[src/rtl/uart_pkg.sv]
// Shared UART definitions used by the receive and transmit sides.
// Defining UART_RX_PARITY_EN adds the receive PARITY state to the encoding.
package uart_pkg;

   localparam int unsigned CLKS_PER_BIT_DEF = 16;
   localparam int unsigned FIFO_DEPTH_DEF   = 2;

   typedef enum logic [2:0] {
      StIdle   = 3'd0,
      StStart  = 3'd1,
      StData   = 3'd2,
`ifdef UART_RX_PARITY_EN
      StParity = 3'd4,
`endif
      StStop   = 3'd3
   } uart_state_e;

   function automatic logic even_parity(input logic [7:0] data);
      return ^data;
   endfunction

endpackage

[src/rtl/uart_rx_fifo.sv]
// Small receive byte buffer: push/pop, full/empty flags and a zero-when-empty head.
// A push into a full buffer is accepted only when a pop happens in the same cycle.
module uart_rx_fifo
   import uart_pkg::*;
#(
   parameter int unsigned DEPTH = FIFO_DEPTH_DEF
) (
   input  logic       clk,
   input  logic       rst,
   input  logic       push_i,
   input  logic       pop_i,
   input  logic [7:0] data_i,
   output logic [7:0] head_o,
   output logic       full_o,
   output logic       empty_o
);

   localparam int unsigned PtrW = (DEPTH > 2) ? $clog2(DEPTH) : 1;
   localparam int unsigned CntW = $clog2(DEPTH + 1);
   localparam logic [PtrW-1:0] LastPtr = PtrW'(DEPTH - 1);
   localparam logic [CntW-1:0] FullCnt = CntW'(DEPTH);

   logic [7:0]      mem_q [DEPTH];
   logic [7:0]      mem_d [DEPTH];
   logic [PtrW-1:0] wr_ptr_q, wr_ptr_d;
   logic [PtrW-1:0] rd_ptr_q, rd_ptr_d;
   logic [CntW-1:0] count_q, count_d;
   logic            push_ok, pop_ok;

   assign empty_o = (count_q == '0);
   assign full_o  = (count_q == FullCnt);
   assign head_o  = empty_o ? 8'h00 : mem_q[rd_ptr_q];

   always_comb begin
      pop_ok   = pop_i && !empty_o;
      push_ok  = push_i && (!full_o || pop_ok);
      mem_d    = mem_q;
      wr_ptr_d = wr_ptr_q;
      rd_ptr_d = rd_ptr_q;
      count_d  = count_q;
      if (push_ok) begin
         mem_d[wr_ptr_q] = data_i;
         wr_ptr_d = (wr_ptr_q == LastPtr) ? '0 : wr_ptr_q + PtrW'(1);
      end
      if (pop_ok) begin
         rd_ptr_d = (rd_ptr_q == LastPtr) ? '0 : rd_ptr_q + PtrW'(1);
      end
      if (push_ok && !pop_ok) begin
         count_d = count_q + CntW'(1);
      end else if (pop_ok && !push_ok) begin
         count_d = count_q - CntW'(1);
      end
   end

   always_ff @(posedge clk or posedge rst) begin
      if (rst) begin
         for (int i = 0; i < int'(DEPTH); i++) begin
            mem_q[i] <= 8'h00;
         end
         wr_ptr_q <= '0;
         rd_ptr_q <= '0;
         count_q  <= '0;
      end else begin
         mem_q    <= mem_d;
         wr_ptr_q <= wr_ptr_d;
         rd_ptr_q <= rd_ptr_d;
         count_q  <= count_d;
      end
   end

endmodule

[src/rtl/uart_byte_rx.sv]
// 8N1 UART byte receiver with mid-bit sampling and a small output buffer.
// Defining UART_RX_PARITY_EN adds an even-parity bit between data and stop.
module uart_byte_rx
   import uart_pkg::*;
#(
   parameter int unsigned CLKS_PER_BIT = CLKS_PER_BIT_DEF,
   parameter int unsigned FIFO_DEPTH   = FIFO_DEPTH_DEF
) (
   input  logic       clk,
   input  logic       rst,
   input  logic       rxd,
   input  logic       rx_enable,
   input  logic       rx_ready,
   output logic       rx_valid,
   output logic [7:0] rx_data_out,
   output logic       frame_err,
   output logic       overrun_err
);

   localparam int unsigned CntW = $clog2(CLKS_PER_BIT);
   // Counter counts down to zero, so a load of N-1 expires N cycles later.
   localparam logic [CntW-1:0] FullLoad = CntW'(CLKS_PER_BIT - 1);
   localparam logic [CntW-1:0] HalfLoad = CntW'(CLKS_PER_BIT / 2 - 1);

   logic            rxd_meta_q, rxd_sync_q, rxd_prev_q;
   uart_state_e     state_q, state_d;
   logic [CntW-1:0] cnt_q, cnt_d;
   logic [2:0]      bit_cnt_q, bit_cnt_d;
   logic [7:0]      shift_q, shift_d;
   logic            push_q, push_d;
   logic            frame_err_q, frame_err_d;
   logic            overrun_q, overrun_d;
`ifdef UART_RX_PARITY_EN
   logic            parity_err_q, parity_err_d;
`endif

   logic            fall, baud_tick;
   logic            fifo_full, fifo_empty, pop;

   assign fall      = rxd_prev_q && !rxd_sync_q;
   assign baud_tick = (cnt_q == '0);
   assign rx_valid  = !fifo_empty;
   assign pop       = rx_valid && rx_ready;

   always_comb begin
      state_d     = state_q;
      cnt_d       = cnt_q;
      bit_cnt_d   = bit_cnt_q;
      shift_d     = shift_q;
      push_d      = 1'b0;
      frame_err_d = 1'b0;
`ifdef UART_RX_PARITY_EN
      parity_err_d = parity_err_q;
`endif
      if (state_q != StIdle && !baud_tick) begin
         cnt_d = cnt_q - CntW'(1);
      end
      unique case (state_q)
         StIdle: begin
            if (rx_enable && fall) begin
               state_d = StStart;
               cnt_d   = HalfLoad;
            end
         end
         StStart: begin
            if (baud_tick) begin
               if (!rxd_sync_q) begin
                  state_d   = StData;
                  cnt_d     = FullLoad;
                  bit_cnt_d = 3'd0;
               end else begin
                  state_d = StIdle;
               end
            end
         end
         StData: begin
            if (baud_tick) begin
               shift_d   = {rxd_sync_q, shift_q[7:1]};
               cnt_d     = FullLoad;
               bit_cnt_d = bit_cnt_q + 3'd1;
               if (bit_cnt_q == 3'd7) begin
`ifdef UART_RX_PARITY_EN
                  state_d = StParity;
`else
                  state_d = StStop;
`endif
               end
            end
         end
`ifdef UART_RX_PARITY_EN
         StParity: begin
            if (baud_tick) begin
               parity_err_d = (rxd_sync_q != even_parity(shift_q));
               cnt_d        = FullLoad;
               state_d      = StStop;
            end
         end
`endif
         StStop: begin
            if (baud_tick) begin
               state_d = StIdle;
`ifdef UART_RX_PARITY_EN
               if (rxd_sync_q && !parity_err_q) begin
`else
               if (rxd_sync_q) begin
`endif
                  push_d = 1'b1;
               end else begin
                  frame_err_d = 1'b1;
               end
            end
         end
         default: state_d = StIdle;
      endcase
      // Disable aborts any frame in flight without reporting it.
      if (!rx_enable) begin
         state_d     = StIdle;
         cnt_d       = '0;
         bit_cnt_d   = 3'd0;
         push_d      = 1'b0;
         frame_err_d = 1'b0;
      end
      overrun_d = push_q && fifo_full && !pop;
   end

   always_ff @(posedge clk or posedge rst) begin
      if (rst) begin
         rxd_meta_q   <= 1'b1;
         rxd_sync_q   <= 1'b1;
         rxd_prev_q   <= 1'b1;
         state_q      <= StIdle;
         cnt_q        <= '0;
         bit_cnt_q    <= 3'd0;
         shift_q      <= 8'h00;
         push_q       <= 1'b0;
         frame_err_q  <= 1'b0;
         overrun_q    <= 1'b0;
`ifdef UART_RX_PARITY_EN
         parity_err_q <= 1'b0;
`endif
      end else begin
         rxd_meta_q   <= rxd;
         rxd_sync_q   <= rxd_meta_q;
         rxd_prev_q   <= rxd_sync_q;
         state_q      <= state_d;
         cnt_q        <= cnt_d;
         bit_cnt_q    <= bit_cnt_d;
         shift_q      <= shift_d;
         push_q       <= push_d;
         frame_err_q  <= frame_err_d;
         overrun_q    <= overrun_d;
`ifdef UART_RX_PARITY_EN
         parity_err_q <= parity_err_d;
`endif
      end
   end

   assign frame_err   = frame_err_q;
   assign overrun_err = overrun_q;

   uart_rx_fifo #(
      .DEPTH (FIFO_DEPTH)
   ) u_fifo (
      .clk     (clk),
      .rst     (rst),
      .push_i  (push_q),
      .pop_i   (pop),
      .data_i  (shift_q),
      .head_o  (rx_data_out),
      .full_o  (fifo_full),
      .empty_o (fifo_empty)
   );

endmodule

[config.mk]
export PLATFORM = asap7
export DESIGN_NAME = uart_byte_rx
export DESIGN_NICKNAME = d
export VERILOG_FILES = /design/src/rtl/uart_pkg.sv /design/src/rtl/uart_rx_fifo.sv /design/src/rtl/uart_byte_rx.sv
export SDC_FILE = /design/constraint.sdc
export NUM_CORES = 1
export LEC_CHECK = 0
export BUFFER_PORTS_ARGS = -buffer_cell BUFx2_ASAP7_75t_R
export CORE_ASPECT_RATIO = 1.2
export CORE_MARGIN = 1
export CORE_UTILIZATION = 45
export CORNER = BC
export CTS_CLUSTER_SIZE = 28
export DETAILED_ROUTE_END_ITERATION = 7
export HOLD_SLACK_MARGIN = 2.0
export PLACE_DENSITY = 0.71
export RECOVER_POWER = 50
export SLEW_MARGIN = 20
export SYNTH_ARGS = -nofsm -noshare
export SYNTH_HDL_FRONTEND = slang
export SYNTH_SLANG_ARGS = --single-unit
[constraint.sdc]
# times in ps, capacitances in fF
create_clock -name clk -period 285 [get_ports clk]
set_clock_uncertainty 15 [all_clocks]
set_input_delay 0 -clock clk [delete_from_list [all_inputs] [get_ports clk]]
set_output_delay 0 -clock clk [all_outputs]
set_load 0.5 [all_outputs]
### Word level (Yosys, flattened, before mapping)

Index checks and enable logic that the tools add are counted.

| operators by class | value |
|---|---|
| $add $sub $neg | 6 |
| magnitude comparators | 3 |
| equality and inequality tests | 12 |
| muxes and demuxes | 39 |
| bitwise logic cells | 2 |
| reduce and logical (&&, ||, !) cells | 27 |

Operator list:

| operator | number |
|---|---|
| 8-bit two-way mux | 5 |
| 3-bit two-way mux | 10 |
| 4-bit two-way mux | 6 |
| 3-bit != test, second input constant | 6 |
| 16-bit bitwise mux | 1 |
| 3-bit case mux with 4 select lines | 1 |
| 4-bit case mux with 3 select lines | 1 |
| 1-bit logical AND | 11 |
| 1-bit two-way mux | 10 |
| 8-bit demux with 1-bit select | 1 |
| 1-bit logical NOT | 7 |
| 3-bit by 2-bit equality test with 1-bit output, second input constant | 2 |
| 2-bit two-way mux | 3 |
| 3-bit case mux with 2 select lines | 1 |
| 5-bit AND reduction | 1 |
| 2-bit greater-or-equal comparator, second input constant | 2 |
| 4-bit logical NOT | 1 |
| 1-bit inverter with 2-bit output | 2 |
| 4-bit AND reduction | 1 |
| 4-bit by 1-bit subtractor with 4-bit output, second input constant | 1 |
| 3-bit by 1-bit adder with 3-bit output, second input constant | 1 |
| 3-bit by 1-bit equality test with 1-bit output, second input constant | 1 |
| 3-bit equality test, second input constant | 1 |
| 3-bit logical NOT | 1 |
| other kinds (11) | 12 |

| storage, ports and cells | value |
|---|---|
| flip-flop bits (word level) | 44 |
| bits of input ports | 5 |
| output and inout bits | 11 |
| logic and storage cells | 104 |

### Longest topological paths before layout

Gate-level depths: netlist of the first run.

| depth | value |
|---|---|
| word-level depth | 10 |
| mapped depth | 6 |
| gate-level depth less buffers | 4 |

### Hierarchy

From an unflattened synthesis of the first run, not the netlist that was laid out.

| unflattened totals | value |
|---|---|
| cell total of the unflattened synthesis | 260 |
| area total of the unflattened synthesis | 36.902 um^2 |

Modules (own cells, without submodules):

| module | instances | cells each | area each (um^2) | sequential area each (um^2) |
|---|---|---|---|---|
| uart_rx_fifo | 1 | 139 | 19.202 | 7.582 |
| uart_byte_rx | 1 | 121 | 17.700 | 8.719 |

### Worst setup path before layout of the first run

No wires, ideal clock.

| timing | value |
|---|---|
| kind | reg-to-reg |
| start point | register cnt_q[0] |
| end point | register bit_cnt_q[0] |
| library setup time | 14.7 ps |
| data arrival time | 164.8 ps |
| required time | 255.3 ps |
| path slack | 90.5 ps |
| cell stages (with the launch flop) | 6 |
| path buffers | 1 |
| period minus slack after synthesis | 194.5 ps |
| cell sequence | DFFASRHQNx1 -> AND4x1 -> BUFx3 -> AND3x1 -> OA21x2 -> OA21x2 |

| between the ends | value |
|---|---|
| word-level cells in the longest chain between the ends | 3 |
| elaborated cells on any way between the ends | 4 |
| those cells by class | eq/ne: 2; reduce/logical: 2 |

Ends and longest elaborated chain:

| element | line | RTL |
|---|---|---|
| from (decl) | uart_byte_rx.sv:27 | `logic [CntW-1:0] cnt_q, cnt_d;` |
| from (signal assigned) | uart_byte_rx.sv:146 | `cnt_q <= cnt_d;` |
| 4-bit logical NOT (*) | uart_byte_rx.sv:41 | `assign baud_tick = (cnt_q == '0);` |
| 3-bit != test (no source line) | n/a |  |
| 4-bit AND reduction (no source line) (*) | n/a |  |
| to (signal assigned) | uart_byte_rx.sv:147 | `bit_cnt_q <= bit_cnt_d;` |
| to (decl) | uart_byte_rx.sv:28 | `logic [2:0] bit_cnt_q, bit_cnt_d;` |

Mark *: on every way between the ends. The rest lies on a longest branch, timed or not.
A chain may end at the register's enable or synchronous reset.

### Worst setup path after layout of the first run

Same ends and word-level chain as after synthesis.

==> metrics.txt, run 1 <==
number of buffers created by CTS=5; largest net degree at the start of global routing=24; Final Hold Vio Count=0; crit path kind=flip-flop to flip-flop; Worst path depth=4; Tmin final=216 ps; Adder-Cell Fraction of Synth Area=0; Clock Tree Buf Depth=2; fin nets=290; diode count=0; Pwr Total=498 uW; die area=111 sq um; CP Launch Type=flip-flop; Relative slew margins=0.538; Final period util=0.759; Worst R2R End=bit_cnt_q[0]; Setup TNS=0 ps; Starting Density=0.460; fraction of layout cells with a size suffix above 1=0.339; slew at the pin with the worst max-slew slack=148 ps; Layout fillers=374; DR DRC count=0; Top Ports=16; Yosys reg bits=43; DIE HEIGHT=11.3 um; Worst setup endpoint=bit_cnt_q[0]; first-pass GRT wire length=818 um; yosys warns=1; number of cell rows=34; FF-to-FF setup slack=69 ps; Die X=9.77 um; wirelength, routed=476 um; DR WL/cell=1.34 um; cell taking the most area after synthesis=DFFASRHQNx1; Simple-Gate Fraction of Synth Area=0.187; mean post-synth cell area=0.153 sq um; compound-cell area share of the yosys netlist=0.222; ys async rst share=1.00; Via Count=2062; top cells by area, synth=DFFASRHQNx1, AOI21x1, NAND2x1; cell family with most CP delay=simple AND/OR/NAND/NOR gates; CP max stage cell=DFFASRHQNx1; Initial DRC Count=35; worst path required time=297 ps; Netlist Area Pre-Place=32.6 sq um; PwrDens=13000 nW/um^2; Primary FF master, synth=DFFASRHQNx1; Worst Reg-to-Reg Cells=4; Worst Setup SP=cnt_q[0]; CP endpoint kind=flip-flop; all-layer global routing usage=0.0566; Seq/Total Area, Yosys=0.500; Clock Sink Count=43; area growth from synthesis to layout=17.3%; Worst-Skew Late Latency=41 ps; vias per cell=5.82; Most Frequent Cell on Critical Path=OA21x2; crit-path cells=AND4x1 > AND3x1 > OA21x2 > OA21x2; XOR/XNOR Fraction of Synth Area=0.0148; GP Congestion=0.511; slowest cell delay on critical path=61 ps; VDD IR max=2.87 mV; ANT nets after route=0; IO Port Bufs=15; crit path DAT=228 ps; crit path buf inv count=0; htree depth=2; Hold WC Path Type=input pin to async pin; largest family of logic cells by synthesized area=compound AO/OA/AOI/OAI gates; status=complete, no violations; max cap viols=0; Gate Count Post-Synth=213; post-cts gate resize count=0; synth unique cells=30; setup violators final=0; post-synth top area share=0.500; root buf cell=BUFx2; Synth top cells by count=DFFASRHQNx1, INVx1, NAND2x1, AND2x2, AOI21x1; Max Fclk=4.62 GHz; post-DP HPWL=353 um; max-slew violations=0; Clock transition at path regs=30 ps; CP max FO=10; GRT overflow=0; top-count cell post-synth=DFFASRHQNx1; vias in the first global route=1874; CTS tree=built; Final Core Density=0.540; number of detailed-route iterations in the first pass=4; RSZ-0062 raised after global routing=no; CORE AREA=70.9 sq um; Pleak=0.0192 uW; Reg2Reg Launch Point=cnt_q[0]
-- metal layers --
layer | vias up | wire length (um) | GRT usage
M7 | - | 0 | 0
M6 | 0 | 0 | 0
M5 | 0 | 10 | 0.0163
M4 | 9 | 25 | 0.0167
M3 | 72 | 261 | 0.126
M2 | 1170 | 179 | 0.116
M1 | 811 | - | -
-- power breakdown --
part           internal (uW)  switching [uW]  total [uW]
Sequential               232            56.1         288
Combinational           48.2            53.9         102
Clock                   32.3            74.9         107
Total                    313             185         498
-- state kept, by name (all words and copies together), names as in the netlist, 2 cells and up --
signal	count
state_q	2
shift_q	8
cnt_q	4
u_fifo.mem_q	16
bit_cnt_q	3
u_fifo.count_q	2
-- logic make-up after synthesis --
family / after synthesis
AND/OR/NAND/NOR: 66
flip-flops: 43
buffers and inverters: 38
XOR/XNOR: 3
other: 1
AO/OA/AOI/OAI: 62
-- layout make-up --
type / count / area (sq um) / share of cell area
flip-flops and latches: 43 / 16.3 / 0.426
multi-input cells: 131 / 13.8 / 0.361
repair buffers: 35 / 2.57 / 0.0670
well taps: 68 / 1.98 / 0.0518
tie cells: 43 / 1.88 / 0.0491
inverters: 26 / 1.15 / 0.0301
clock buffers: 6 / 0.437 / 0.0114
clock inverters: 2 / 0.146 / 0.00381
-- stage by stage --
stage,cell area [sq um],std cells,setup WS [ps],hold slack (ps)
after CTS,38.3,354,68.1,2.32
after global placement,36.4,328,76.7,-13.9
final,38.3,354,68.6,1.38
after floorplan,34.5,255,90.5,-25.0
after global routing,38.3,354,61.1,3.55
after detailed placement,36.4,328,72.6,-13.9
-- worst register-to-register path, stage by stage, from the launching register on --
cell,delay [ps]
DFFASRHQNx1,61
AND4x1,52
AND3x1,38
OA21x2,22
OA21x2,15
-- layout by cell type (no fill, tap or decap) --
master | synthesis | routed
AO21x1 | 8 | 8
NAND3x1 | 2 | 2
DFFASRHQNx1 | 43 | 43
INVx3 | 0 | 2
OA31x2 | 1 | 1
OR2x2 | 2 | 2
XNOR2x2 | 3 | 3
AO221x1 | 2 | 2
AND2x2 | 20 | 20
OA211x2 | 11 | 11
AOI21x1 | 17 | 17
BUFx2 | 6 | 40
OR4x2 | 1 | 1
BUFx3 | 1 | 1
NOR2x1 | 2 | 2
OAI22x1 | 1 | 1
TIEHIx1 | 1 | 43
AND4x1 | 6 | 6
NOR2x2 | 1 | 1
INVx2 | 1 | 1
NAND2x1 | 21 | 21
AOI22x1 | 1 | 1
AND3x1 | 9 | 9
OA22x2 | 1 | 1
OA21x2 | 13 | 13
OR3x1 | 2 | 2
AOI211x1 | 3 | 3
OAI21x1 | 4 | 4
INVx1 | 25 | 25
-- worst min-delay path by stage --
| stage | cells past startpoint | end | from |
|---|---|---|---|
| floorplan | 0 | rxd_meta_q | rxd |
| global placement | 1 | rxd_meta_q | rxd |
| detailed placement | 1 | rxd_meta_q | rxd |
| CTS | 4 | u_fifo.count_q[1] | rst |
| global route | 4 | u_fifo.count_q[0] | rst |
| finish | 4 | u_fifo.count_q[0] | rst |
-- repair_timing --
| action | CTS | global route |
|---|---|---|
| setup buffers | 0 | 0 |
| endpoints found under the hold margin | 39 | 0 |
| hold buffers | 18 | 0 |
Note: power is estimated with default switching activity, not from simulation.
==> run 2, diff against run 1 <==
- PLACE_DENSITY: 0.71 -> 0.74
- clock period: 285 -> 190 ps (I/O delays scaled with it)
==> metrics.txt, run 2 (synthesis results as in run 1) <==
vias in the first global route=2007 (was 1874); PwrDens=20400 nW/um^2 (was 13000 nW/um^2); fraction of layout cells with a size suffix above 1=0.381 (was 0.339); Pleak=0.0214 uW (was 0.0192 uW); largest net degree at the start of global routing=36 (was 24); GP Congestion=0.512 (was 0.511); all-layer global routing usage=0.0568 (was 0.0566); RSZ-0062 raised after global routing=no (unchanged); Worst Reg-to-Reg Cells=4 (unchanged); wirelength, routed=476 um (unchanged); number of buffers created by CTS=5 (unchanged); htree depth=2 (unchanged); most frequent cells in the layout=DFFASRHQNx1, TIEHIx1, BUFx2 (unchanged); Hold Crit Endpoint=cnt_q[0]; Worst R2R End=bit_cnt_q[1] (was bit_cnt_q[0]); DR WL/cell=1.29 um (was 1.34 um); WHS=5.71 ps (was 1.38 ps); DIE HEIGHT=11.3 um (unchanged); dpl cell area=37.4 sq um (was 36.4 sq um); Final period util=0.969 (was 0.759); Initial DRC Count=60 (was 35); fin nets=306 (was 290); worst path required time=202 ps (was 297 ps); max cap viols=0 (unchanged); Clock transition at path regs=27 ps (was 30 ps); Relative slew margins=0.652 (was 0.538); VDD IR max=4.20 mV (was 2.87 mV); CP max stage cell=DFFASRHQNx1 (unchanged); die area=111 sq um (unchanged); number of detailed-route iterations in the first pass=2 (was 4); CP Launch Type=flip-flop (unchanged); first-pass GRT wire length=838 um (was 818 um); max-slew violations=0 (unchanged); Starting Density=0.460 (unchanged); DR DRC count=0 (unchanged); crit path kind=flip-flop to flip-flop (unchanged); Top Ports=16 (unchanged); Worst-Skew Late Latency=40 ps (was 41 ps); FF-to-FF setup slack=6 ps (was 69 ps); GRT overflow=0 (unchanged); Hold WC Path Type=input pin to flip-flop (was input pin to async pin); cell family with most CP delay=flip-flops (was simple AND/OR/NAND/NOR gates); Die X=9.77 um (unchanged); ANT nets after route=0 (unchanged); slowest cell delay on critical path=64 ps (was 61 ps); crit-path cells=INVx2 > AND3x1 > AND4x1 > AO221x1 (was AND4x1 > AND3x1 > OA21x2 > OA21x2); Final Hold Vio Count=0 (unchanged); max reg flops=16 (unchanged); IO Port Bufs=15 (unchanged); CORE AREA=70.9 sq um (unchanged); Via Count=2149 (was 2062); CP max FO=9 (was 10); Hold Path Depth=6; diode count=0 (unchanged); Clock Tree Buf Depth=2 (unchanged); Layout fillers=405 (was 374); CTS tree=built (unchanged); status=complete, no violations (unchanged); number of cell rows=34 (unchanged); setup violators final=0 (unchanged); root buf cell=BUFx2 (unchanged); Max Fclk=5.43 GHz (was 4.62 GHz); Final Core Density=0.564 (was 0.540); crit path DAT=196 ps (was 228 ps); biggest regs=u_fifo.mem_q (16), shift_q (8), cnt_q (4) (unchanged); Design Area, Final=40.0 sq um (was 38.3 sq um); Pwr Total=814 uW (was 498 uW); min-delay src=rx_enable; Clock Sink Count=43 (unchanged); vias per cell=5.81 (was 5.82); crit path buf inv count=1 (was 0); CP endpoint kind=flip-flop (unchanged); Tmin final=184 ps (was 216 ps); Biggest register=u_fifo.mem_q (unchanged); slew at the pin with the worst max-slew slack=111 ps (was 148 ps); post-DP HPWL=347 um (was 353 um); area growth from synthesis to layout=22.6% (was 17.3%); Reg2Reg Launch Point=state_q[1] (was cnt_q[0])
-- run 2: worst max path at each step --
stage / start / endpoint / slack [ps] / cells after the start
floorplan: u_fifo.count_q[1] / u_fifo.mem_q[1] / -2 / 6
global placement: state_q[1] / bit_cnt_q[1] / 15 / 4
detailed placement: state_q[1] / bit_cnt_q[1] / 11 / 4
CTS: state_q[1] / bit_cnt_q[1] / 7 / 4
global route: u_fifo.count_q[0] / rx_data_out[0] / 0.7 / 3
finish: state_q[1] / bit_cnt_q[1] / 6 / 4
-- run 2: cell type report --
type,count,area [sq um],share of cell area
sequential,43,16.3,0.408
multi-input combinational,131,13.9,0.347
timing repair buffer,51,3.94,0.0985
tap,68,1.98,0.0496
tie,43,1.88,0.0470
inverter,26,1.15,0.0288
clock buffer,7,0.773,0.0193
clock inverter,1,0.0729,0.00182
-- run 2: per-layer routing --
metal  GRT usage  routed length, um  vias to the layer above
M4        0.0170                 27                       14
M1             -                  -                      843
M2         0.114                175                     1218
M6             0                  0                        0
M3         0.127                262                       74
M5        0.0171                 11                        0
M7             0                  0                        -
-- run 2: through the flow --
| step | setup WS, ps | setup TNS (ps) | std cells |
|---|---|---|---|
| floorplan | -1.72 | -3.33 | 255 |
| global placement | 14.8 | 0 | 339 |
| detailed placement | 11.3 | 0 | 339 |
| CTS | 7.34 | 0 | 368 |
| global route | 0.658 | 0 | 370 |
| finish | 5.83 | 0 | 370 |
-- run 2: where the power goes --
part	internal, uW	switching [uW]
Sequential	349	57.7
Combinational	89.6	111
Clock	98.0	110
Total	536	278
-- run 2: worst min-delay path: cells and delay by family --
kind | cells | cell delay [ps]
simple gates | 1 | 10
compound gates | 2 | 28
buf+inv | 3 | 36
-- run 2: repair_timing --
item                                   4_1_cts  5_1_grt
gates resized for setup                      1        0
hold buffers                                20        0
setup buffers                                1        2
setup endpoints to repair                    8        8
endpoints found under the hold margin       60        0
==> run 3, diff against run 2 <==
- PLACE_DENSITY: 0.74 -> 0.67
==> metrics.txt, run 3 (synthesis results as in run 1) <==
worst path required time=202 ps (about the same); Pleak=0.0208 uW (was 0.0214 uW); RSZ-0062 raised after global routing=no (unchanged); Final Core Density=0.559 (was 0.564); number of cell rows=34 (unchanged); max-slew violations=0 (unchanged); wirelength, routed=505 um (was 476 um); CP endpoint kind=flip-flop (unchanged); DR WL/cell=1.37 um (was 1.29 um); DR DRC count=0 (unchanged); crit-path cells=INVx1 > AND3x1 > OA21x2 > OA31x2 (was INVx2 > AND3x1 > AND4x1 > AO221x1); CP max stage cell=DFFASRHQNx1 (unchanged); Hold WC Path Type=input pin to flip-flop (unchanged); slowest cell delay on critical path=67 ps (was 64 ps); Relative slew margins=0.803 (was 0.652); fraction of layout cells with a size suffix above 1=0.379 (was 0.381); setup violators final=0 (unchanged); Final period util=0.974 (was 0.969); CORE AREA=70.9 sq um (unchanged); Worst Setup SP=state_q[0] (was state_q[1]); M2 WL=191 um (was 175 um); CP max FO=9 (unchanged); Clock transition at path regs=28 ps (was 27 ps); Worst R2R End=cnt_q[1] (was bit_cnt_q[1]); Hold Path Depth=6 (unchanged); Top Ports=16 (unchanged); crit path kind=flip-flop to flip-flop (unchanged); DIE HEIGHT=11.3 um (unchanged); Setup WS pre-CTS=10.6 ps (was 11.3 ps); htree depth=2 (unchanged); fin nets=305 (was 306); vias per cell=5.78 (was 5.81); Pwr Total=771 uW (was 814 uW); die area=111 sq um (unchanged); CP Launch Type=flip-flop (unchanged); number of detailed-route iterations in the first pass=2 (unchanged); Biggest register=u_fifo.mem_q (unchanged); crit path DAT=197 ps (was 196 ps); Reg2Reg Launch Point=state_q[0] (was state_q[1]); root buf cell=BUFx2 (unchanged); Starting Density=0.460 (unchanged); most frequent cells in the layout=DFFASRHQNx1, TIEHIx1, BUFx2 (unchanged); Worst Reg-to-Reg Cells=4 (unchanged); post-DP HPWL=366 um (was 347 um); largest net degree at the start of global routing=19 (was 36); Worst setup endpoint=cnt_q[1] (was bit_cnt_q[1]); Worst-Skew Late Latency=41 ps (was 40 ps); Tmin final=185 ps (was 184 ps); CTS tree=built (unchanged); PnR worst setup slack=4.92 ps (was 5.83 ps); Die X=9.77 um (unchanged); Clock Sink Count=43 (unchanged); max reg flops=16 (unchanged); FF-to-FF setup slack=5 ps (was 6 ps); Initial DRC Count=22 (was 60); PwrDens=19500 nW/um^2 (was 20400 nW/um^2); Final Hold Vio Count=0 (unchanged); diode count=0 (unchanged); Via Count=2132 (was 2149); status=complete, no violations (unchanged); max cap viols=0 (unchanged); M4 wire length=25 um (was 27 um); all-layer global routing usage=0.0606 (was 0.0568); M3 WL post-DR=275 um (was 262 um); Layout fillers=395 (was 405); ANT nets after route=0 (unchanged); vias in the first global route=2009 (was 2007); GP Congestion=0.548 (was 0.512); first-pass GRT wire length=884 um (was 838 um); dpl cell area=37.4 sq um (about the same); Clock Tree Buf Depth=2 (unchanged); GRT overflow=0 (unchanged); area growth from synthesis to layout=21.5% (was 22.6%); Max Fclk=5.40 GHz (was 5.43 GHz); biggest regs=u_fifo.mem_q (16), shift_q (8), cnt_q (4) (unchanged); Setup TNS=0 ps (unchanged); min-delay src=rx_enable (unchanged); Design Area, Final=39.6 sq um (was 40.0 sq um); VDD IR max=4.27 mV (was 4.20 mV); number of buffers created by CTS=5 (unchanged); slew at the pin with the worst max-slew slack=63.1 ps (was 111 ps); IO Port Bufs=15 (unchanged)
run 3: cell types whose count changed in the layout (fill, tap and decap cells not counted), sizes merged:
cell	change
BUF	-2
INV	+1
run 3: worst min-delay path by stage:
stage                  to
3_3_place_gp   rxd_meta_q
4_1_cts          cnt_q[0]
6_report         cnt_q[0]
3_5_place_dp   rxd_meta_q
2_1_floorplan  rxd_meta_q
5_1_grt          cnt_q[0]
run 3: cell type report:
type | count | area [sq um] | area share
tie | 43 | 1.88 | 0.0475
tap | 68 | 1.98 | 0.0501
timing repair buffer | 50 | 3.83 | 0.0968
clock inverter | 2 | 0.146 | 0.00368
clock buffer | 6 | 0.437 | 0.0110
multi-input combinational | 131 | 13.9 | 0.350
inverter | 26 | 1.15 | 0.0291
sequential | 43 | 16.3 | 0.411
run 3: what timing repair did:
action	in CTS	in global routing
hold endpoints to repair	60	0
resized for setup	1	0
setup buffers	2	0
endpoints found under the setup margin	8	0
hold buffers	20	0
run 3: where the power goes:
group	internal (uW)	switching [uW]
Clock	48.5	114
Combinational	89.3	110
Sequential	348	60.8
run 3: metrics by stage:
stage	instances	hold slack (ps)
2_1_floorplan	255	-25.0
3_3_place_gp	339	-13.9
3_5_place_dp	339	-13.8
4_1_cts	369	4.01
5_1_grt	369	5.02
6_report	369	6.80
run 3: metal layers:
layer | GRT usage | part of all wire | up-vias
M6 | 0 | 0 | 0
M1 | - | - | 841
M4 | 0.0156 | 0.050 | 14
M5 | 0.0191 | 0.026 | 0
M7 | 0 | 0 | -
M2 | 0.123 | 0.38 | 1209
M3 | 0.136 | 0.54 | 68
run 3: critical path, delay by kind of cell, from the launching register on:
family	cells	cell delay, ps
DFF	1	67
AOI/OAI and AO/OA	2	42
and+or+nand+nor	1	29
buffers and inverters	1	20
